Note: the PDK is modified. The flow below ran on IHP SG13G2 with a modified .lib file, in which the cells' delays, pin capacitances and power were randomly rescaled. The results are therefore not those of the original IHP SG13G2. The other PDK files (.lef, .gds, wire RC) are unchanged.

File: config.mk
export PLATFORM = ihp-sg13g2
export DESIGN_NAME = ifu_fetch
export DESIGN_NICKNAME = d
export VERILOG_FILES = /design/src/rtl/ifu_fetch_pkg.sv /design/src/rtl/ifu_fifo.sv /design/src/rtl/ifu_fetch.sv
export SDC_FILE = /design/constraint.sdc
export NUM_CORES = 1
export LEC_CHECK = 0
export BUFFER_PORTS_ARGS = -buffer_cell sg13g2_buf_2
export CAP_MARGIN = 30
export CORE_AREA = 25 25 203 223
export CTS_CLUSTER_DIAMETER = 80
export DETAILED_ROUTE_END_ITERATION = 6
export DIE_AREA = 0 0 228 248
export GPL_TIMING_DRIVEN = 1
export LIB_FILES = /design/modified/sg13g2_stdcell_typ_1p20V_25C.lib
export PLACE_DENSITY = 0.86
export SYNTH_ARGS = -nofsm -noshare
export SYNTH_HDL_FRONTEND = slang
export SYNTH_SLANG_ARGS = --single-unit
File: constraint.sdc
create_clock -name clk -period 1.85 [get_ports clk]
set_input_delay 0.0925 -clock clk [delete_from_list [all_inputs] [get_ports clk]]
set_output_delay 0.0925 -clock clk [all_outputs]
set_load 0.01 [all_outputs]
File: src/rtl/ifu_fetch_pkg.sv
// Shared RV32 fetch constants used by the fetch unit and its prefetch FIFO.
package ifu_fetch_pkg;
  localparam int          RV32_ADDR_WIDTH = 32;
  localparam int          RV32_INST_WIDTH = 32;
  localparam logic [31:0] RST_INST_ADDR   = 32'h0000_0000;
  localparam logic [31:0] INST_NOP        = 32'h0000_0013;
endpackage

File: src/rtl/ifu_fifo.sv
// Synchronous prefetch FIFO. Same-cycle push/pop is legal even when full,
// and clear wins over both.
module ifu_fifo #(
  parameter int WIDTH = 64,
  parameter int DEPTH = 2
) (
  input  logic                       clk,
  input  logic                       rst_n,
  input  logic                       push,
  input  logic [WIDTH-1:0]           push_data,
  input  logic                       pop,
  input  logic                       clear,
  output logic [WIDTH-1:0]           head,
  output logic [$clog2(DEPTH+1)-1:0] count
);
  localparam int AW = $clog2(DEPTH);
  localparam int CW = $clog2(DEPTH+1);

  logic [DEPTH-1:0][WIDTH-1:0] mem;
  logic [AW-1:0]               wr_ptr, rd_ptr;
  logic                        do_pop;

  assign do_pop = pop && (count != '0);
  assign head   = mem[rd_ptr];

  always_ff @(posedge clk or negedge rst_n) begin
    if (!rst_n) begin
      wr_ptr <= '0;
      rd_ptr <= '0;
      count  <= '0;
    end else if (clear) begin
      wr_ptr <= '0;
      rd_ptr <= '0;
      count  <= '0;
    end else begin
      if (push)   wr_ptr <= wr_ptr + AW'(1);
      if (do_pop) rd_ptr <= rd_ptr + AW'(1);
      count <= count + CW'(push) - CW'(do_pop);
    end
  end

  // Storage needs no reset: it is only observed through a non-zero count.
  always_ff @(posedge clk) begin
    if (push && !clear) mem[wr_ptr] <= push_data;
  end
endmodule

File: src/rtl/ifu_fetch.sv
// Instruction fetch unit: owns the PC, issues credit-limited in-order bus
// requests, buffers responses and drops stale ones after a redirect.
module ifu_fetch
  import ifu_fetch_pkg::*;
#(
  parameter int                        ADDR_WIDTH = RV32_ADDR_WIDTH,
  parameter int                        INST_WIDTH = RV32_INST_WIDTH,
  parameter logic [ADDR_WIDTH-1:0]     RST_ADDR   = RST_INST_ADDR,
  parameter int                        FIFO_DEPTH = 2
) (
  input  logic                  clk,
  input  logic                  rst_n,
  input  logic                  jump_en_i,
  input  logic [ADDR_WIDTH-1:0] jump_addr_i,
  input  logic                  hold_i,
  output logic                  ibus_req_o,
  output logic [ADDR_WIDTH-1:0] ibus_addr_o,
  input  logic                  ibus_gnt_i,
  input  logic                  ibus_rvalid_i,
  input  logic [INST_WIDTH-1:0] ibus_rdata_i,
  output logic                  inst_valid_o,
  output logic [ADDR_WIDTH-1:0] inst_addr_o,
  output logic [INST_WIDTH-1:0] inst_o
);
  localparam int CW = $clog2(FIFO_DEPTH+1);
  localparam int EW = ADDR_WIDTH + INST_WIDTH;

  logic [ADDR_WIDTH-1:0] pc, resp_pc, jump_tgt;
  logic [CW-1:0]         outstanding, discard, fifo_count;
  logic [CW:0]           in_use;
  logic                  issue, keep, push, pop, inst_valid;
  logic [EW-1:0]         head;

  assign jump_tgt = {jump_addr_i[ADDR_WIDTH-1:2], 2'b00};

  // Credits cover both in-flight and buffered entries, so the FIFO can never overflow.
  assign in_use      = {1'b0, outstanding} + {1'b0, fifo_count};
  assign ibus_req_o  = rst_n && !jump_en_i && (in_use < (CW+1)'(FIFO_DEPTH));
  assign ibus_addr_o = pc;
  assign issue       = ibus_req_o && ibus_gnt_i;

  assign keep       = ibus_rvalid_i && (discard == '0);
  assign push       = keep && !jump_en_i;
  assign inst_valid = (fifo_count != '0);
  assign pop        = inst_valid && !hold_i && !jump_en_i;

  always_ff @(posedge clk or negedge rst_n) begin
    if (!rst_n) begin
      pc          <= RST_ADDR;
      resp_pc     <= RST_ADDR;
      outstanding <= '0;
      discard     <= '0;
    end else begin
      outstanding <= outstanding + CW'(issue) - CW'(ibus_rvalid_i);
      if (jump_en_i) begin
        pc      <= jump_tgt;
        resp_pc <= jump_tgt;
        // A response landing in the jump cycle is already stale and is not counted.
        discard <= outstanding - CW'(ibus_rvalid_i);
      end else begin
        if (issue) pc <= pc + ADDR_WIDTH'(4);
        if (keep)  resp_pc <= resp_pc + ADDR_WIDTH'(4);
        if (ibus_rvalid_i && (discard != '0)) discard <= discard - CW'(1);
      end
    end
  end

  ifu_fifo #(.WIDTH(EW), .DEPTH(FIFO_DEPTH)) u_fifo (
    .clk       (clk),
    .rst_n     (rst_n),
    .push      (push),
    .push_data ({resp_pc, ibus_rdata_i}),
    .pop       (pop),
    .clear     (jump_en_i),
    .head      (head),
    .count     (fifo_count)
  );

  assign inst_valid_o = inst_valid;
  assign inst_addr_o  = inst_valid ? head[EW-1:INST_WIDTH] : RST_ADDR;
  assign inst_o       = inst_valid ? head[INST_WIDTH-1:0]  : INST_WIDTH'(INST_NOP);
endmodule

File: ihp-sg13g2_excerpts/config.mk
# Some lines of ihp-sg13g2/config.mk
# The design's config.mk overrides what is set with ?=.
export DONT_USE_CELLS += \
sg13g2_lgcp_1 \
sg13g2_sighold \
sg13g2_slgcp_1 \
sg13g2_dfrbp_2
export CORE_MARGIN ?= 17.5
export PLACE_DENSITY ?= 0.65
export MIN_ROUTING_LAYER    ?= Metal2
export MAX_ROUTING_LAYER    ?= Metal5
File: ihp-sg13g2_excerpts/tech.lef
# Some lines of ihp-sg13g2/lef/sg13g2_tech.lef
LAYER Metal1
  TYPE ROUTING ;
  DIRECTION HORIZONTAL ;
  PITCH 0.42 ;
  WIDTH 0.16 ;
END Metal1
LAYER Metal2
  TYPE ROUTING ;
  DIRECTION VERTICAL ;
  PITCH 0.48 ;
  WIDTH 0.20 ;
END Metal2
LAYER Metal3
  TYPE ROUTING ;
  DIRECTION HORIZONTAL ;
  PITCH 0.42 ;
  WIDTH 0.20 ;
END Metal3
LAYER Metal4
  TYPE ROUTING ;
  DIRECTION VERTICAL ;
  PITCH 0.48 ;
  WIDTH 0.20 ;
END Metal4
LAYER Metal5
  TYPE ROUTING ;
  DIRECTION HORIZONTAL ;
  PITCH 0.42 ;
  WIDTH 0.20 ;
END Metal5
# Some lines of ihp-sg13g2/lef/sg13g2_stdcell.lef
SITE CoreSite
  CLASS CORE ;
  SIZE 0.48 BY 3.78 ;
END CoreSite
File: ihp-sg13g2_excerpts/setRC.tcl
# Some lines of ihp-sg13g2/setRC.tcl
# Resistance in kohm and capacitance in pF, per um of wire. Final timing uses extracted values instead.
set_layer_rc -layer Metal2 -resistance 2.53519E-03 -capacitance 1.69121E-04
set_layer_rc -layer Metal3 -resistance 1.54329E-03 -capacitance 1.82832E-04
set_layer_rc -layer Metal4 -resistance 6.31424E-04 -capacitance 1.66454E-04
set_layer_rc -layer Metal5 -resistance 6.84051E-04 -capacitance 8.57431E-05
set_wire_rc -signal -resistance 2.07259E-03 -capacitance 1.73072E-04
set_wire_rc -clock -resistance 2.48603E-03 -capacitance 1.44812E-04
File: ihp-sg13g2_excerpts/modified/cells.lib
/* modified .lib (not the original values) */
/* Excerpt of the modified library that the flow read. It holds, for a selection of cell families,
   the type with the most instances after synthesis of the first run. Some cells of the worst setup
   path after layout of the first run are included. Delay tables are given for some arcs of that
   path, cut to the rows and columns near its slews and loads. Where several tables fit an arc's
   edges, the slowest sets its delay; tables that set no delay on this path are left out. Further
   tables are examples, with their first few index points only. Everything else is left out. */
/* /design/modified/sg13g2_stdcell_typ_1p20V_25C.lib (modified) */
library (sg13g2_stdcell_typ_1p20V_25C) {
  delay_model : table_lookup;
  capacitive_load_unit (1,pf);
  leakage_power_unit : "1pW";
  time_unit : "1ns";
  voltage_unit : "1V";
  input_threshold_pct_fall : 50;
  input_threshold_pct_rise : 50;
  nom_voltage : 1.2;
  output_threshold_pct_fall : 50;
  output_threshold_pct_rise : 50;
  slew_lower_threshold_pct_fall : 20;
  slew_lower_threshold_pct_rise : 20;
  slew_upper_threshold_pct_fall : 80;
  slew_upper_threshold_pct_rise : 80;
  power_lut_template (POWER_7x7ds1) {
    variable_1 : input_transition_time;
    variable_2 : total_output_net_capacitance;
  }
  lu_table_template (TIMING_DELAY_7x7ds1) {
    variable_1 : input_net_transition;
    variable_2 : total_output_net_capacitance;
  }
  power_lut_template (passive_POWER_7x1ds1) {
    variable_1 : input_transition_time;
  }
  cell (sg13g2_a21oi_1) {
    area : 9.072;
    cell_leakage_power : 160.268;
    pin (Y) {
      direction : "output";
      function : "!((A1*A2)+B1)";
      timing () {
        related_pin : "A1";
        timing_sense : negative_unate;
        timing_type : combinational;
        cell_rise (TIMING_DELAY_7x7ds1) {
          index_1 ("0.0186, 0.0966");
          index_2 ("0.001, 0.0234, 0.039");
          values ( \
            "0.0464411, 0.176916, 0.266049", \
            "0.0719213, 0.20905, 0.298603" \
          );
        }
      }
    }
    pin (A1) {
      direction : "input";
      capacitance : 0.00274267;
    }
    pin (A2) {
      direction : "input";
      capacitance : 0.00277504;
    }
    pin (B1) {
      direction : "input";
      capacitance : 0.00261924;
    }
  }
  cell (sg13g2_and2_1) {
    area : 9.072;
    cell_leakage_power : 205.039;
    pin (X) {
      direction : "output";
      function : "(A*B)";
      timing () {
        related_pin : "A";
        timing_sense : positive_unate;
        timing_type : combinational;
        cell_rise (TIMING_DELAY_7x7ds1) {
          index_1 ("0.0186, 0.0966");
          index_2 ("0.001, 0.0234, 0.039");
          values ( \
            "0.0742532, 0.151292, 0.200239", \
            "0.110306, 0.188434, 0.237297" \
          );
        }
      }
    }
    pin (A) {
      direction : "input";
      capacitance : 0.00216118;
    }
    pin (B) {
      direction : "input";
      capacitance : 0.0021557;
    }
  }
  cell (sg13g2_buf_1) {
    area : 7.2576;
    cell_leakage_power : 165.475;
    pin (X) {
      direction : "output";
      function : "A";
      timing () {
        related_pin : "A";
        timing_sense : positive_unate;
        timing_type : combinational;
        cell_rise (TIMING_DELAY_7x7ds1) {
          index_1 ("0.0186, 0.0966, 0.174");
          index_2 ("0.0234, 0.039, 0.0648");
          values ( \
            "0.122234, 0.168424, 0.244668", \
            "0.158182, 0.204448, 0.280571", \
            "0.181026, 0.227204, 0.303456" \
          );
        }
      }
    }
    pin (A) {
      direction : "input";
      capacitance : 0.00258026;
    }
  }
  cell (sg13g2_buf_2) {
    area : 9.072;
    pin (X) {
      direction : "output";
      function : "A";
      timing () {
        related_pin : "A";
        timing_sense : positive_unate;
        timing_type : combinational;
        cell_rise (TIMING_DELAY_7x7ds1) {
          index_1 ("0.0186, 0.0966, 0.174");
          index_2 ("0.001, 0.0468, 0.078");
          values ( \
            "0.0594324, 0.133774, 0.180165", \
            "0.0991189, 0.174606, 0.220946", \
            "0.124797, 0.201855, 0.248266" \
          );
        }
      }
    }
    pin (A) {
      direction : "input";
      capacitance : 0.00298596;
    }
  }
  cell (sg13g2_dfrbpq_1) {
    area : 48.9888;
    cell_leakage_power : 959.77;
    pin (Q) {
      direction : "output";
      function : "IQ";
      timing () {
        related_pin : "CLK";
        timing_sense : non_unate;
        timing_type : rising_edge;
        cell_fall (TIMING_DELAY_7x7ds1) {
          index_1 ("0.0186, 0.0966");
          index_2 ("0.0234, 0.039");
          values ( \
            "0.324133, 0.377783", \
            "0.382622, 0.436485" \
          );
        }
      }
    }
    pin (CLK) {
      direction : "input";
      capacitance : 0.00227114;
      internal_power () {
        rise_power (passive_POWER_7x1ds1) {
          index_1 ("0.0186, 0.0966");
          values ( \
            "0.0144713, 0.0139653" \
          );
        }
      }
    }
    pin (D) {
      direction : "input";
      capacitance : 0.00116409;
    }
    pin (RESET_B) {
      direction : "input";
      capacitance : 0.00417106;
    }
    ff (IQ,IQN) {
      clear : "RESET_B'";
      clocked_on : "CLK";
      next_state : "D";
    }
  }
  cell (sg13g2_inv_1) {
    area : 5.4432;
    cell_leakage_power : 122.856;
    pin (Y) {
      direction : "output";
      function : "!(A)";
      timing () {
        related_pin : "A";
        timing_sense : negative_unate;
        timing_type : combinational;
        cell_rise (TIMING_DELAY_7x7ds1) {
          index_1 ("0.0186, 0.0966, 0.174");
          index_2 ("0.001, 0.0234, 0.039");
          values ( \
            "0.0236494, 0.0976314, 0.147358", \
            "0.0458084, 0.146486, 0.198193", \
            "0.0568782, 0.185185, 0.242923" \
          );
        }
      }
    }
    pin (A) {
      direction : "input";
      capacitance : 0.00332624;
    }
  }
  cell (sg13g2_mux2_1) {
    area : 18.144;
    cell_leakage_power : 248.802;
    pin (X) {
      direction : "output";
      function : "(!S*A0)+(S*A1)";
      timing () {
        related_pin : "S";
        timing_sense : negative_unate;
        timing_type : combinational;
        when : "(A0 * !A1)";
        cell_fall (TIMING_DELAY_7x7ds1) {
          index_1 ("0.0186, 0.0966, 0.174");
          index_2 ("0.001, 0.0234");
          values ( \
            "0.202366, 0.298839", \
            "0.251108, 0.347476", \
            "0.282168, 0.378363" \
          );
        }
      }
      internal_power () {
        related_pin : "S";
        rise_power (POWER_7x7ds1) {
          index_1 ("0.0186, 0.0966, 0.174");
          index_2 ("0.001, 0.0234, 0.039");
          values ( \
            "0.00780602, 0.00813334, 0.00815699", \
            "0.00772747, 0.00803819, 0.00808841", \
            "0.00770064, 0.00795047, 0.00800344" \
          );
        }
      }
    }
    pin (A0) {
      direction : "input";
      capacitance : 0.00239127;
    }
    pin (A1) {
      direction : "input";
      capacitance : 0.00248076;
    }
    pin (S) {
      direction : "input";
      capacitance : 0.00434327;
    }
  }
  cell (sg13g2_nand2_1) {
    area : 7.2576;
    cell_leakage_power : 153.554;
    pin (Y) {
      direction : "output";
      function : "!(A*B)";
      internal_power () {
        related_pin : "B";
        rise_power (POWER_7x7ds1) {
          index_1 ("0.0186, 0.0966");
          index_2 ("0.001, 0.0234, 0.039");
          values ( \
            "0.00257032, 0.00276473, 0.00273221", \
            "0.00236931, 0.00258536, 0.0025922" \
          );
        }
      }
    }
    pin (A) {
      direction : "input";
      capacitance : 0.00357855;
    }
    pin (B) {
      direction : "input";
      capacitance : 0.00369287;
    }
  }
  cell (sg13g2_nand2_2) {
    area : 10.8864;
    pin (Y) {
      direction : "output";
      function : "!(A*B)";
      timing () {
        related_pin : "A";
        timing_sense : negative_unate;
        timing_type : combinational;
        cell_fall (TIMING_DELAY_7x7ds1) {
          index_1 ("0.0186, 0.0966, 0.174");
          index_2 ("0.001, 0.0468, 0.078");
          values ( \
            "0.032478, 0.15033, 0.228132", \
            "0.0569371, 0.198765, 0.277513", \
            "0.0707375, 0.240836, 0.324415" \
          );
        }
      }
    }
    pin (A) {
      direction : "input";
      capacitance : 0.00693361;
    }
    pin (B) {
      direction : "input";
      capacitance : 0.00708428;
    }
  }
  cell (sg13g2_nor2_1) {
    area : 7.2576;
    cell_leakage_power : 105.313;
    pin (Y) {
      direction : "output";
      function : "!(A+B)";
    }
    pin (A) {
      direction : "input";
      capacitance : 0.00304068;
    }
    pin (B) {
      direction : "input";
      capacitance : 0.00291906;
    }
  }
  cell (sg13g2_nor3_1) {
    area : 9.072;
    pin (Y) {
      direction : "output";
      function : "!(A+B+C)";
      timing () {
        related_pin : "C";
        timing_sense : negative_unate;
        timing_type : combinational;
        cell_rise (TIMING_DELAY_7x7ds1) {
          index_1 ("0.0966, 0.174, 0.3294");
          index_2 ("0.001, 0.0234");
          values ( \
            "0.135078, 0.482191", \
            "0.162912, 0.533443", \
            "0.201837, 0.634529" \
          );
        }
      }
    }
    pin (A) {
      direction : "input";
      capacitance : 0.00301098;
    }
    pin (B) {
      direction : "input";
      capacitance : 0.00302226;
    }
    pin (C) {
      direction : "input";
      capacitance : 0.00289876;
    }
  }
  cell (sg13g2_o21ai_1) {
    area : 9.072;
    cell_leakage_power : 139.304;
    pin (Y) {
      direction : "output";
      function : "!((A1+A2)*B1)";
      timing () {
        related_pin : "A1";
        timing_sense : negative_unate;
        timing_type : combinational;
        cell_rise (TIMING_DELAY_7x7ds1) {
          index_1 ("0.0186, 0.0966");
          index_2 ("0.001, 0.0234, 0.039");
          values ( \
            "0.10962, 0.366748, 0.542814", \
            "0.156371, 0.419892, 0.596422" \
          );
        }
      }
    }
    pin (A1) {
      direction : "input";
      capacitance : 0.00276467;
    }
    pin (A2) {
      direction : "input";
      capacitance : 0.00273929;
    }
    pin (B1) {
      direction : "input";
      capacitance : 0.0026319;
    }
  }
  cell (sg13g2_or3_1) {
    area : 12.7008;
    cell_leakage_power : 120.704;
    pin (X) {
      direction : "output";
      function : "(A+B+C)";
      timing () {
        related_pin : "A";
        timing_sense : positive_unate;
        timing_type : combinational;
        cell_rise (TIMING_DELAY_7x7ds1) {
          index_1 ("0.0186, 0.0966");
          index_2 ("0.001, 0.0234");
          values ( \
            "0.0639108, 0.130875", \
            "0.104388, 0.171742" \
          );
        }
      }
    }
    pin (A) {
      direction : "input";
      capacitance : 0.0025164;
    }
    pin (B) {
      direction : "input";
      capacitance : 0.0024518;
    }
    pin (C) {
      direction : "input";
      capacitance : 0.00233099;
    }
  }
  cell (sg13g2_tiehi) {
    area : 7.2576;
    cell_leakage_power : 123.1;
    pin (L_HI) {
      direction : "output";
      function : "1";
    }
  }
  cell (sg13g2_xnor2_1) {
    area : 14.5152;
    cell_leakage_power : 222.034;
    pin (Y) {
      direction : "output";
      function : "!(A^B)";
      timing () {
        related_pin : "A";
        timing_sense : non_unate;
        timing_type : combinational;
        cell_rise (TIMING_DELAY_7x7ds1) {
          index_1 ("0.0186, 0.0966, 0.174");
          index_2 ("0.001, 0.0234, 0.039");
          values ( \
            "0.0739787, 0.253524, 0.375832", \
            "0.111435, 0.297273, 0.420075", \
            "0.134704, 0.335059, 0.458922" \
          );
        }
      }
    }
    pin (A) {
      direction : "input";
      capacitance : 0.00517205;
    }
    pin (B) {
      direction : "input";
      capacitance : 0.00468125;
    }
  }
}
Results with the modified .lib:
# Word-level counts from Yosys, hierarchy flattened
# Index checks and enable logic that the tools add are counted.
totals:
  ff_bits: 200
  output_inout_bits: 98
  word_cells: 63
classes:
  addsub: 11
  n_lt_le_gt_ge: 4
  n_mux: 18
  n_reduce_logical: 21
ops:
  columns: ["cell", "n"]
  rows:
  - ["$mux 32", 6]
  - ["$mux 64", 3]
  - ["$bwmux 128", 1]
  - ["$add 32x3->32 const B", 2]
  - ["$demux 64 s1", 1]
  - ["$reduce_bool 2->1", 7]
  - ["$logic_and 1x1->1", 11]
  - ["$mux 2", 3]
  - ["$sub 2x1->2", 3]
  - ["$add 2x1->2", 2]
  - ["$lt 1x2->1 const B", 2]
  - ["$mux 1", 4]
  - ["$add 2x2->3", 1]
  - ["$lt 3x2->1 const B", 1]
  - ["$add 1x1->1 const B", 2]
  - ["$logic_not 1->1", 2]
  - ["$logic_not 2->1", 1]
  - ["$sub 2x1->2 const B", 1]
  - ["$ge 1x1->1 const B", 1]

# Logic depth before layout (Yosys ltp)
# Gate-level depths: netlist of the first run.
logic_depth:
  ltp_word: 6
  ltp_mapped: 8

# Hierarchy
# A second synthesis of the first run with hierarchy kept.
hier_totals:
  cells_unflattened: 840
  hier_area_um2: 17902.6
modules_own_cells:
  columns: ["mod", "n_inst", "cells_each", "area_per_inst_um2"]
  rows:
  - ["ifu_fifo", 1, 364, 10596.1]
  - ["ifu_fetch", 1, 476, 7306.5]

# Worst setup path after synthesis of the first run
# Ideal clock, no wire load.
synth_timing:
  path_type: "reg-to-reg"
  from: "register pc[2] (netlist: ibus_addr_o[2])"
  to: "register pc[30] (netlist: ibus_addr_o[30])"
  setup_ps: 191
  arrival_time_ps: 1583
  required_time_ps: 1659
  path_slack_ps: 77
  stages_incl_launch_ff: 7
  synth_period_minus_slack_ps: 1773
  cell_sequence: "dfrbpq_1 > and3_2 > buf_4 > nand4_1 > nor3_2 > nand4_1 > mux2_1"
synth_via:
  elab_chain_cells: 3
synth_lines:
  columns: ["element", "line", "text"]
  rows:
  - ["start, declared", "ifu_fetch.sv:28", "logic [ADDR_WIDTH-1:0] pc, resp_pc, jump_tgt;"]
  - ["start signal, assigned", "ifu_fetch.sv:56", "pc <= jump_tgt;"]
  - ["start signal, assigned", "ifu_fetch.sv:61", "if (issue) pc <= pc + ADDR_WIDTH'(4);"]
  - ["$add 32x3->32", "ifu_fetch.sv:61", null]
  - ["$mux 32", "ifu_fetch.sv:61", null]
  - ["$mux 32", "ifu_fetch.sv:55", "if (jump_en_i) begin"]
# No other way between the ends. The select of a mux whose other input is x is not followed.
# A chain may end at the register's enable or synchronous reset.

# Worst setup path after layout of the first run
layout_timing:
  from: "register discard[1]"
  to: "register u_fifo.mem[80] in the netlist's numbering"
layout_via:
  elab_chain_cells: 4
layout_lines:
  columns: ["element", "line", "text"]
  rows:
  - ["start, declared", "ifu_fetch.sv:29", "logic [CW-1:0] outstanding, discard, fifo_count;"]
  - ["start signal, assigned", "ifu_fetch.sv:59", "discard <= outstanding - CW'(ibus_rvalid_i);"]
  - ["start signal, assigned", "ifu_fetch.sv:63", "if (ibus_rvalid_i && (discard != '0)) discard <= discard - CW'(1);"]
  - ["$logic_not 2->1", "ifu_fetch.sv:42", "assign keep = ibus_rvalid_i && (discard == '0);"]
  - ["$logic_and 1x1->1", "ifu_fetch.sv:42", null]
  - ["$logic_and 1x1->1", "ifu_fetch.sv:43", "assign push = keep && !jump_en_i;"]
  - ["$logic_and 1x1->1", "ifu_fifo.sv:44", "if (push && !clear) mem[wr_ptr] <= push_data;"]
  - ["end signal, assigned by index", "ifu_fifo.sv:44", null]
  - ["end, declared", "ifu_fifo.sv:19", "logic [DEPTH-1:0][WIDTH-1:0] mem;"]
# No other way between the ends.

# Cells and area after synthesis of the first run, for the excerpt's cell types
synth_cells_by_type:
  columns: ["cell", "n", "total_area_um2"]
  rows:
  - ["dfrbpq_1", 192, 9405.8]
  - ["mux2_1", 129, 2340.6]
  - ["nand2_1", 114, 827.4]
  - ["a21oi_1", 70, 635.0]
  - ["o21ai_1", 56, 508.0]
  - ["buf_1", 51, 370.1]
  - ["xnor2_1", 27, 391.9]
  - ["buf_2", 26, 235.9]
  - ["nor2_1", 21, 152.4]
  - ["inv_1", 18, 98.0]
  - ["and2_1", 10, 90.7]
  - ["nor3_1", 9, 81.6]
  - ["or3_1", 3, 38.1]
  - ["nand2_2", 1, 10.9]
  - ["tiehi", 1, 7.3]
  - ["other types (21)", 230, 2563.6]
  - ["all cells", 958, 17757.3]

# Slew, load and delay along the final worst setup path of the first run
# With extracted wires. A load is pins plus wire; the timer also models wire resistance, so a delay can differ from the table's value at that load.
layout_launch:
  path_type: "reg-to-reg"
  launch_clk_at_ns: 0.4145
layout_path_arcs:
  columns: ["cell", "pins", "edges", "input_wire_delay_ns", "input_slew_ns", "fanout", "load_pF", "cell_delay_ns"]
  rows:
  - ["dfrbpq_1", "CLK to Q", "rise to fall", 0.0000, 0.0273, 3, 0.0236, 0.3311]
  - ["nor2_2", "B to Y", "fall to rise", 0.0003, 0.1210, 2, 0.0165, 0.1949]
  - ["nand2_2", "A to Y", "rise to fall", 0.0003, 0.1657, 4, 0.0206, 0.1405]
  - ["nor3_1", "C to Y", "fall to rise", 0.0002, 0.1097, 1, 0.0037, 0.1818]
  - ["buf_2", "A to X", "rise to rise", 0.0000, 0.1672, 5, 0.0305, 0.1718]
  - ["buf_2", "A to X", "rise to rise", 0.0004, 0.0789, 7, 0.0482, 0.1669]
  - ["buf_1", "A to X", "rise to rise", 0.0011, 0.1114, 4, 0.0251, 0.1674]
  - ["mux2_1", "S to X", "rise to fall", 0.0002, 0.1152, 1, 0.0028, 0.2662]
layout_path_end:
  arrival_time_ns: 2.0374
  required_time_ns: 2.0784
  path_slack_ns: 0.0410

Results with the modified .lib:
==> results.rst, run 1 <==
.. list-table::
   :header-rows: 1

   * - Metric
     - Value
   * - Setup TNS
     - 0 ns
   * - Largest net degree at the start of global routing
     - 17
   * - Highest ir drop seen on vdd
     - 15.0 mV
   * - Antenna viol nets, final
     - 0
   * - Cell breakdown of the critical path
     - nor2_2, nand2_2, nor3_1, buf_2, buf_2, buf_1, mux2_1
   * - Height of the die
     - 248 um
   * - Initial Utilization
     - 52.0%
   * - Required @ worst endpoint
     - 2.08 ns
   * - Final critical-path share of the clock period
     - 97.8%
   * - Critical-path maximum fanout
     - 7
   * - Grt ovf
     - 0
   * - Htree depth
     - 5
   * - DRC viols
     - 0
   * - Avg Cell Area, Syn
     - 18.5 um2
   * - Area fraction in and, or, nand and nor cells after synthesis
     - 18.5%
   * - Category of cells accounting for the largest share of critical-path delay
     - simple AND/OR/NAND/NOR gates
   * - Cell leakage power
     - 1640 nW
   * - Largest family of logic cells by synthesized area
     - simple AND/OR/NAND/NOR gates
   * - Synthesized-area fraction occupied by xor and xnor cells
     - 3.02%
   * - Die ar.
     - 56500 um2
   * - Count of synthesis-stage warnings from yosys
     - 1
   * - Diode insertion count for antenna repair
     - 0
   * - Area of the mapped netlist
     - 17800 um2
   * - Fraction of the core area covered by cells at the end of the flow
     - 69.1%
   * - Vias in the first global route
     - 8385
   * - Launch point of the worst hold path
     - hold_i
   * - Worst setup SP type
     - register
   * - Clock latency reported for the late side of the worst-skew pair
     - 0.42 ns
   * - Final cell count without fillers
     - 1450
   * - Largest stage delay, worst path
     - 0.33 ns
   * - Most used flip-flop cell after synthesis
     - sg13g2_dfrbpq_1
   * - Share of the synthesized area in compound gates (AO/OA/AOI/OAI)
     - 7.48%
   * - Worst path bufs/invs
     - 3
   * - Post-synth top area share
     - 53.0%
   * - Number of endpoints with negative hold slack in the final report
     - 0
   * - CP Data Arrival Time
     - 2.04 ns
   * - Slew HR
     - 85.7%
   * - Hold Crit Class
     - input port to register
   * - Total half-perimeter wirelength after legalization and detailed placement
     - 28800 um
   * - TritonCTS clock tree
     - done
   * - Number of clock buffers inserted by TritonCTS
     - 49
   * - Violations in the final reports
     - fanout limit
   * - Count of routing violations after the opening detailed-route iteration
     - 638
   * - Status
     - finished with violations
   * - Cell type with the largest total area after synthesis
     - sg13g2_dfrbpq_1
   * - Critical Path End Type
     - register
   * - # Taps
     - 0
   * - Clock tree root buffer cell
     - sg13g2_buf_8
   * - Count of nets after finishing
     - 1522
   * - Worst-case hold slack
     - 0.0852 ns
   * - Synth-to-Final Area Change
     - 32.9%
   * - Clk sinks
     - 192
   * - Multiplexer fraction of the synthesized cell area
     - 13.2%
   * - Via count
     - 8475
   * - Count of mapped cells out of synthesis
     - 958
   * - Worst-case setup slack after placement
     - -0.0124 ns
   * - I/O Pins
     - 168
   * - Count of different cell masters after synthesis
     - 36
   * - Min Tclk post-route
     - 1.81 ns
   * - Routed WL
     - 39800 um
   * - Cell total after placement
     - 1320
   * - Number of antenna violations at the first check in global routing
     - 0
   * - Dpl cell area
     - 20700 um2
   * - Worst Clk Skew
     - 0.00588 ns
   * - Core area
     - 34100 um2
   * - Maximum clock frequency
     - 553 MHz
   * - Count of standard-cell rows
     - 51
   * - Vias per inst
     - 5.84
   * - Post-route cell area
     - 23600 um2
   * - Startpoint of the worst setup timing path
     - discard[1]
   * - Overall global routing resource usage
     - 9.07%
   * - Slew Limit Fails
     - 0
   * - Placer's final routability congestion estimate
     - 0.548
   * - Count of state elements after synthesis
     - 192
   * - Share of post-route cells with drive strength above 1
     - 20.6%
   * - Max-fanout violation count
     - 1
   * - Count of input and output buffers
     - 161
   * - Portion of the post-synthesis area used by sequential elements
     - 53.0%
   * - Wire length of the first global-routing pass
     - 59100 um
   * - Setup violators final
     - 0
   * - First-pass iteration count of the detailed router
     - 4
   * - Cell types occupying the most area after synthesis
     - sg13g2_dfrbpq_1 (53%), sg13g2_mux2_1 (13%), sg13g2_nand2_1 (4.7%), sg13g2_a21oi_1 (3.6%), sg13g2_nand2b_1 (3.6%)
   * - Cell seen most often among critical-path stages
     - sg13g2_buf_2
   * - Startpoint-to-endpoint class of the critical path
     - register to register
   * - Clock-pin slew of the registers on the worst-case setup and hold paths
     - 0.03 ns
   * - WL/cell
     - 27.5 um
   * - Pwr per Cell Area
     - 740 nW/um2
   * - Max_cap viols
     - 0
   * - Total power of the final layout
     - 17.5 mW
   * - RR Startpoint
     - discard[1]
   * - Critical path's slowest cell
     - sg13g2_dfrbpq_1
   * - Slew at the pin closest to its max-slew limit
     - 0.358 ns
   * - Maximum number of buffers from clock root to sink
     - 3
   * - Horiz. Die Dim
     - 228 um
   * - Post-route worst setup slack
     - 0.0410 ns
==> synth_stat cells, types with 3 or more instances <==
cell type	instances
sg13g2_inv_1	18
sg13g2_nor4_1	7
sg13g2_nand3b_1	8
sg13g2_nor4_2	9
sg13g2_buf_4	5
sg13g2_and3_1	5
sg13g2_a21o_1	8
sg13g2_mux2_1	129
sg13g2_xnor2_1	27
sg13g2_or3_1	3
sg13g2_nor2b_1	10
sg13g2_dfrbpq_1	192
sg13g2_nand4_1	30
sg13g2_nand3_1	40
sg13g2_a21oi_1	70
sg13g2_o21ai_1	56
sg13g2_a22oi_1	5
sg13g2_buf_1	51
sg13g2_xor2_1	10
sg13g2_nand2_1	114
sg13g2_and4_1	8
sg13g2_buf_2	26
sg13g2_nand2b_1	70
sg13g2_nor2_1	21
sg13g2_buf_8	3
sg13g2_nor3_1	9
sg13g2_and2_1	10
==> sequential cells by signal (all words and copies together) (netlist names) <==
signal	cells
u_fifo.count	2
u_fifo.mem	124
u_fifo.rd_ptr	1
resp_pc	30
u_fifo.wr_ptr	1
ibus_addr_o	30
discard	2
outstanding	2
==> metal layers <==
layer | GRT usage, % | share of wire, % | wire length, um
Metal3 | 13.8 | 43 | 17100
Metal2 | 23.3 | 53 | 21200
Metal4 | 0.123 | 3.8 | 1490
Metal5 | 0 | 0.050 | 20
==> final cells by class <==
cell class	instances	area, um2
Timing Repair Buffer	402	4070
Inverter	18	98.0
Fill cell	1461	10500
Clock buffer	49	1500
Sequential cell	192	9420
Tie cell	128	929
Multi-Input combinational cell	661	7580
==> placed cells by master, fill, tap and decap left out, types with 14 or more instances in the layout <==
cell type | Yosys | layout
sg13g2_xnor2_1 | 27 | 27
sg13g2_a21oi_1 | 70 | 70
sg13g2_nand3_1 | 40 | 40
sg13g2_mux2_1 | 129 | 129
sg13g2_buf_16 | 0 | 16
sg13g2_tiehi | 1 | 124
sg13g2_dfrbpq_1 | 192 | 186
sg13g2_nand4_1 | 30 | 30
sg13g2_buf_8 | 3 | 42
sg13g2_inv_1 | 18 | 18
sg13g2_nand2b_1 | 70 | 70
sg13g2_nand2_1 | 114 | 113
sg13g2_dlygate4sd3_1 | 0 | 64
sg13g2_nor2_1 | 21 | 19
sg13g2_buf_1 | 51 | 126
sg13g2_nor4_2 | 9 | 14
sg13g2_buf_2 | 26 | 193
sg13g2_o21ai_1 | 56 | 56
==> tightest hold or removal path: cells and delay by family <==
kind | cells | cell delay, ns
and+or+nand+nor | 2 | 0.14
xor gates and xnor gates | 1 | 0.11
buffers and inverters | 1 | 0.09
==> cell families (layout without fill, tap and decap cells) <==
| kind of cell | Yosys count | count (layout) |
|---|---|---|
| buffers and inverters | 103 | 469 |
| flip-flops | 192 | 192 |
| multiplexers | 129 | 129 |
| XOR/XNOR | 37 | 37 |
| other | 2 | 128 |
| AO/OA/AOI/OAI | 141 | 141 |
| AND/OR/NAND/NOR | 354 | 354 |
==> repair_timing <==
item	4_1_cts	5_1_grt
hold buffers	64	0
pin swaps	1	16
gates resized for setup	3	40
setup endpoints to repair	23	141
hold endpoints to repair	120	0
setup buffers	1	17
==> worst paths after layout <==
kind | cells past startpoint | end | slack (ns)
max | 7 | u_fifo.mem[80] | 0.04
min | 4 | u_fifo.rd_ptr | 0.09
max reg2reg | 7 | u_fifo.mem[80] | 0.04
min reg2reg | 1 | u_fifo.mem[37] | 0.50
max in group asynchronous | 5 | ibus_addr_o[3] | 0.85
min in group asynchronous | 2 | resp_pc[17] | 0.17
==> power breakdown <==
| part | internal, mW | switching [mW] | total, mW |
|---|---|---|---|
| sequential | 9.78 | 0.561 | 10.3 |
| combinational | 1.46 | 1.04 | 2.50 |
| clock | 3.39 | 1.24 | 4.64 |
| total | 14.6 | 2.84 | 17.5 |
Note: power is estimated with default switching activity, not from simulation.
==> run 2: changes to the inputs <==
--- a/constraint.sdc
+++ b/constraint.sdc
@@ -3,2 +3,2 @@
 set_output_delay 0.0925 -clock clk [all_outputs]
-set_load 0.01 [all_outputs]
+set_load 0.05 [all_outputs]
Results with the modified .lib:
==> run 2 against run 1 <==
The flow finishes with violations (fanout limit, setup timing). Non-clock buffer count grew 16. Via count is 2.1% higher. Total power grew 2.9%. Sequential power about the same. Critical endpoint is now resp_pc[14].
==> results.rst, run 2 (synthesized netlist as in run 1, its figures left out) <==
.. list-table::
   :header-rows: 1

   * - Metric
     - Value
   * - Status
     - finished with violations
   * - Violations in the final reports
     - fanout limit, setup timing
   * - Initial Utilization
     - 52.0%
   * - Required @ worst endpoint
     - 1.99 ns
   * - Core area
     - 34100 um2
   * - Cell leakage power
     - 1650 nW
   * - Die ar.
     - 56500 um2
   * - Overall global routing resource usage
     - 9.40%
   * - Pwr per Cell Area
     - 752 nW/um2
   * - Horiz. Die Dim
     - 228 um
   * - Setup violators final
     - 5
   * - Vias per inst
     - 5.89
   * - Clock-pin slew of the registers on the worst-case setup and hold paths
     - 0.03 ns
   * - Flip-flop count of the largest register after layout
     - 124
   * - First-pass iteration count of the detailed router
     - 4
   * - Count of routing violations after the opening detailed-route iteration
     - 635
   * - Metal4 demand-to-capacity share in global routing
     - 0.532%
   * - Reg-to-reg setup timing slack
     - -0.04 ns
   * - Total half-perimeter wirelength after legalization and detailed placement
     - 29800 um
   * - Maximum clock frequency
     - 528 MHz
   * - Antenna viol nets, final
     - 0
   * - Worst setup SP type
     - register
   * - Category of cells accounting for the largest share of critical-path delay
     - simple AND/OR/NAND/NOR gates
   * - Synth-to-Final Area Change
     - 34.5%
   * - Htree depth
     - 5
   * - Largest stage delay, worst path
     - 0.30 ns
   * - Max-fanout violation count
     - 1
   * - Grt ovf
     - 0
   * - Worst path bufs/invs
     - 4
   * - Routed WL
     - 41900 um
   * - Count of standard-cell rows
     - 51
   * - Worst-case hold slack
     - 0.0476 ns
   * - Cell seen most often among critical-path stages
     - sg13g2_buf_8
   * - Clk sinks
     - 192
   * - Wire length of the first global-routing pass
     - 61300 um
   * - Worst Clk Skew
     - 0.00398 ns
   * - TritonCTS clock tree
     - done
   * - Hold Crit Class
     - input port to register
   * - Startpoint-to-endpoint class of the critical path
     - register to register
   * - Cell breakdown of the critical path
     - buf_8, nor2b_2, nand4_1, buf_4, buf_8, buf_1, nor2_2, xnor2_1, o21ai_1
   * - Fillcell total
     - 1367
   * - Metal3 Track Usage GR
     - 13.9%
   * - WL/cell
     - 28.5 um
   * - Clock latency reported for the late side of the worst-skew pair
     - 0.42 ns
   * - # Taps
     - 0
   * - Worst-case setup slack after placement
     - -0.200 ns
   * - Post-route worst setup slack
     - -0.0446 ns
   * - Height of the die
     - 248 um
   * - Global routing Metal2 resource utilization
     - 24.3%
   * - Count of nets after finishing
     - 1538
   * - Final critical-path share of the clock period
     - 102%
   * - Largest net degree at the start of global routing
     - 17
   * - I/O Pins
     - 168
   * - Slew HR
     - 88.4%
   * - Slew at the pin closest to its max-slew limit
     - 0.291 ns
   * - Maximum number of buffers from clock root to sink
     - 3
   * - Critical path's slowest cell
     - sg13g2_dfrbpq_2
   * - Number of clock buffers inserted by TritonCTS
     - 49
   * - Share of post-route cells with drive strength above 1
     - 22.7%
   * - Max_cap viols
     - 0
   * - Number of antenna violations at the first check in global routing
     - 0
   * - Count of input and output buffers
     - 161
   * - Vias in the first global route
     - 8563
   * - Critical Path End Type
     - register
   * - CP Data Arrival Time
     - 2.03 ns
   * - Diode insertion count for antenna repair
     - 0
   * - Busiest metal layer after global routing
     - Metal2
   * - Slew Limit Fails
     - 0
   * - DRC viols
     - 0
   * - Critical-path maximum fanout
     - 4
   * - Largest register by flop count
     - u_fifo.mem
   * - Setup repair after global routing missed its margin
     - true
   * - Min Tclk post-route
     - 1.89 ns
   * - Most common cell after layout, fill and taps aside
     - sg13g2_buf_2
   * - Via count
     - 8651
   * - Leading cell types in the layout, fill and taps excluded
     - sg13g2_buf_2 (189), sg13g2_dfrbpq_1 (163), sg13g2_buf_1 (141), sg13g2_mux2_1 (129), sg13g2_tiehi (124)
   * - Number of endpoints with negative hold slack in the final report
     - 0
   * - Highest ir drop seen on vdd
     - 14.8 mV
   * - Placer's final routability congestion estimate
     - 0.560
   * - Clock tree root buffer cell
     - sg13g2_buf_8
[run 2: cell count changes in the layout (fill, tap and decap cells not counted), sizes merged]
| cell | previous run | this run |
|---|---|---|
| buf | 387 | 409 |
| dlygate4sd3 | 64 | 62 |
[run 2: worst register-to-register path, stage delays in order (launching register included)]
cell             delay (ns)
sg13g2_dfrbpq_2        0.30
sg13g2_buf_8           0.09
sg13g2_nor2b_2         0.15
sg13g2_nand4_1         0.19
sg13g2_buf_4           0.16
sg13g2_buf_8           0.09
sg13g2_buf_1           0.10
sg13g2_nor2_2          0.12
sg13g2_xnor2_1         0.13
sg13g2_o21ai_1         0.27
[run 2: through the flow]
stage	std cells	setup TNS (ns)	cell area [um2]	utilization, %	total power [mW]
after detailed placement	1319	-4.71	20700	60.6	13.1
after global placement	1317	-0.122	20700	60.6	12.9
final	1470	-0.0946	23900	70.0	18.0
after floorplan	1084	0	18700	-	12.1
after global routing	1470	-1.09	23900	70.0	18.5
after CTS	1436	0	23300	68.4	17.8
[run 2: power by group]
group / total [mW] / internal, mW / switching [mW]
clock: 4.67 / 3.43 / 1.25
combinational: 2.94 / 1.48 / 1.45
sequential: 10.4 / 9.80 / 0.560
total: 18.0 / 14.7 / 3.26
[run 2: layout make-up]
type                            instances  area [um2]  share of cell area (%)
Sequential cell                       192        9460                    39.6
Multi-Input combinational cell        661        7590                    31.8
Timing Repair Buffer                  418        4280                    17.9
Clock buffer                           53        1530                    6.42
Tie cell                              128         929                    3.89
Inverter                               18        99.8                   0.418
[run 2: path summary, 6_finish.rpt]
path | to | start | cells after the start
max in group asynchronous | outstanding[0] | rst_n | 6
setup reg to reg | resp_pc[14] | discard[0] | 9
hold reg to reg | u_fifo.mem[44] | u_fifo.mem[44] | 1
setup / recovery | resp_pc[14] | discard[0] | 9
hold / removal | u_fifo.count[1] | hold_i | 3
min in group asynchronous | ibus_addr_o[26] | rst_n | 2
[run 2: what timing repair did]
action / CTS / global route
hold buffers: 62 / 0
setup buffers: 2 / 34
hold endpoints to repair: 121 / 0
resized for setup: 13 / 61
setup endpoints to repair: 89 / 125
pin swaps: 3 / 30
[run 2: per-layer routing]
layer   wire length [um]  part of all wire (%)
Metal5                 0                     0
Metal2             22400                    53
Metal4              2330                   5.5
Metal3             17200                    41
==> run 3: changes to the inputs <==
- SETUP_SLACK_MARGIN: default -> 0.05
Results with the modified .lib:
==> run 3 against run 2 <==
Critical path depth is 1 lower. Via count fell by 1.5%. The run ends with fanout limit unresolved. Clock power is essentially flat. Clock skew rose by 0.0034 ns. Clock-buffer cell count shrank 2. Global-route usage fell by 0.26 points. Fmax is 5.8% higher. Total power is 0.24% lower. Critical path type unchanged. First-iteration DRC count is 9.3% lower.
==> results.rst, run 3 (synthesized netlist as in run 1, its figures left out) <==
.. list-table::
   :header-rows: 1

   * - Metric
     - Value
   * - Slew Limit Fails
     - 0
   * - Number of clock buffers inserted by TritonCTS
     - 49
   * - Maximum number of buffers from clock root to sink
     - 3
   * - Cell leakage power
     - 1660 nW
   * - Number of endpoints with negative hold slack in the final report
     - 0
   * - Clk sinks
     - 192
   * - Count of nets after finishing
     - 1517
   * - Core area
     - 34100 um2
   * - Max_cap viols
     - 0
   * - Violations in the final reports
     - fanout limit
   * - Clock-pin slew of the registers on the worst-case setup and hold paths
     - 0.03 ns
   * - Internal power component
     - 14.7 mW
   * - Number of cells on the critical path
     - 8
   * - Slew HR
     - 88.1%
   * - Count of input and output buffers
     - 161
   * - TritonCTS clock tree
     - done
   * - Relative contribution of sequential cells to total power
     - 57.8%
   * - Max-fanout violation count
     - 1
   * - Height of the die
     - 248 um
   * - Hold-critical path depth
     - 3
   * - Largest stage delay, worst path
     - 0.29 ns
   * - Antenna viol nets, final
     - 0
   * - Clock tree root buffer cell
     - sg13g2_buf_8
   * - Worst setup SP type
     - register
   * - Initial Utilization
     - 52.0%
   * - Highest ir drop seen on vdd
     - 14.8 mV
   * - Power dissipated by switching net loads
     - 3.24 mW
   * - Dpl cell area
     - 20600 um2
   * - Diode insertion count for antenna repair
     - 0
   * - Wire length of the first global-routing pass
     - 59600 um
   * - # Taps
     - 0
   * - Worst Reg2Reg Path Length in Cells
     - 8
   * - Final critical-path share of the clock period
     - 96.8%
   * - Count of standard-cell rows
     - 51
   * - Maximum clock frequency
     - 558 MHz
   * - Count of routing violations after the opening detailed-route iteration
     - 576
   * - Switching Fraction
     - 18.1%
   * - Most common cell after layout, fill and taps aside
     - sg13g2_buf_2
   * - I/O Pins
     - 168
   * - Critical-path maximum fanout
     - 5
   * - Synth-to-Final Area Change
     - 33.4%
   * - DRC viols
     - 0
   * - Number of antenna violations at the first check in global routing
     - 0
   * - Total half-perimeter wirelength after legalization and detailed placement
     - 28600 um
   * - Fillcell total
     - 1394
   * - Launch point of the worst hold path
     - hold_i
   * - Total area of sequential cells
     - 9450 um2
   * - CP Data Arrival Time
     - 2.03 ns
   * - Via count
     - 8517
   * - Hold Crit Class
     - input port to register
   * - WL/cell
     - 27.8 um
   * - Critical path's slowest cell
     - sg13g2_dfrbpq_2
   * - Setup violators final
     - 0
   * - First-pass iteration count of the detailed router
     - 5
   * - Startpoint of the worst setup timing path
     - discard[0]
   * - Startpoint-to-endpoint class of the critical path
     - register to register
   * - Critical Path End Type
     - register
   * - Pwr per Cell Area
     - 757 nW/um2
   * - Cell breakdown of the critical path
     - buf_2, nor2b_2, nand4_1, buf_4, buf_1, nor4_2, xor2_1, mux2_1
   * - RR Startpoint
     - discard[0]
   * - Part of the power in the clock network
     - 26.0%
   * - Min Tclk post-route
     - 1.79 ns
   * - Largest net degree at the start of global routing
     - 17
   * - Overall global routing resource usage
     - 9.14%
   * - Grt ovf
     - 0
   * - Share of power burned in combinational logic
     - 16.2%
   * - Vias in the first global route
     - 8513
   * - Total power of the final layout
     - 17.9 mW
   * - Worst path bufs/invs
     - 3
   * - Flip-flop count of the largest register after layout
     - 124
   * - Required @ worst endpoint
     - 2.08 ns
   * - Category of cells accounting for the largest share of critical-path delay
     - simple AND/OR/NAND/NOR gates
   * - Slew at the pin closest to its max-slew limit
     - 0.297 ns
   * - Total area of multi-input combinational cells
     - 7590 um2
   * - Leading cell types in the layout, fill and taps excluded
     - sg13g2_buf_2 (184), sg13g2_dfrbpq_1 (167), sg13g2_mux2_1 (129), sg13g2_tiehi (124), sg13g2_buf_1 (118)
   * - Horiz. Die Dim
     - 228 um
   * - Share of post-route cells with drive strength above 1
     - 22.5%
   * - Die ar.
     - 56500 um2
   * - Clock latency reported for the late side of the worst-skew pair
     - 0.42 ns
   * - Placer's final routability congestion estimate
     - 0.547
   * - Status
     - finished with violations
   * - Vias per inst
     - 5.89
   * - Worst Clk Skew
     - 0.00740 ns
   * - Post-route cell area
     - 23700 um2
   * - Routed WL
     - 40300 um
   * - Htree depth
     - 5
   * - Largest register by flop count
     - u_fifo.mem
   * - Setup repair after global routing missed its margin
     - true
## run 3: area by class of cell
cell class / instances / share of cell area [%]
Sequential cell: 192 / 39.9
Multi-Input combinational cell: 661 / 32.1
Tie cell: 128 / 3.92
Timing Repair Buffer: 397 / 17.3
Inverter: 18 / 0.414
Clock buffer: 51 / 6.41
## run 3: power by group through the flow
stage | Clock, mW | Combinational (mW) | Sequential [mW]
floorplan | 0 | 1.78 | 10.3
global placement | 0 | 2.50 | 10.3
detailed placement | 0 | 2.59 | 10.4
CTS | 4.68 | 2.74 | 10.4
global route | 4.87 | 3.14 | 10.5
finish | 4.66 | 2.90 | 10.4
## run 3: final timing paths
path	to	slack (ns)
worst min register to register	u_fifo.mem[99]	0.50
worst max register to register	resp_pc[30]	0.06
min in group asynchronous	resp_pc[23]	0.17
worst max-delay path	resp_pc[30]	0.06
max in group asynchronous	ibus_addr_o[20]	0.83
worst min-delay path	u_fifo.count[1]	0.08
## run 3: worst reg2reg max path, stage by stage (launching register included)
cell and delay [ns]:
sg13g2_dfrbpq_2 0.29, sg13g2_buf_2 0.10, sg13g2_nor2b_2 0.13, sg13g2_nand4_1 0.15
sg13g2_buf_4 0.14, sg13g2_buf_1 0.08, sg13g2_nor4_2 0.26, sg13g2_xor2_1 0.26
sg13g2_mux2_1 0.20
## run 3: per-layer routing
metal   track usage [%]  wire (um)  vias to the layer above
Metal3             14.0      17000                      314
Metal2             23.4      21500                     3894
Metal4            0.162       1770                        3
Metal5                0          9                        -
Metal1                -          -                     4306
## run 3: what timing repair did
item	4_1_cts	5_1_grt
setup buffers	3	23
hold buffers	64	0
gates resized for setup	14	59
pin swaps	1	19
setup endpoints to repair	122	176
endpoints found under the hold margin	122	0
## run 3: through the flow
step                cells  setup WS, ns  util [%]  TNS (ns)  hold WS, ns
global placement     1304        0.0397      60.3         0        0.316
detailed placement   1306        -0.137      60.3     -1.84        0.332
CTS                  1424        0.0526      68.0         0       0.0448
finish               1447        0.0590      69.4         0       0.0809
global route         1447       -0.0315      69.4   -0.0579       0.0894
floorplan            1084        0.0284         -         0        0.240
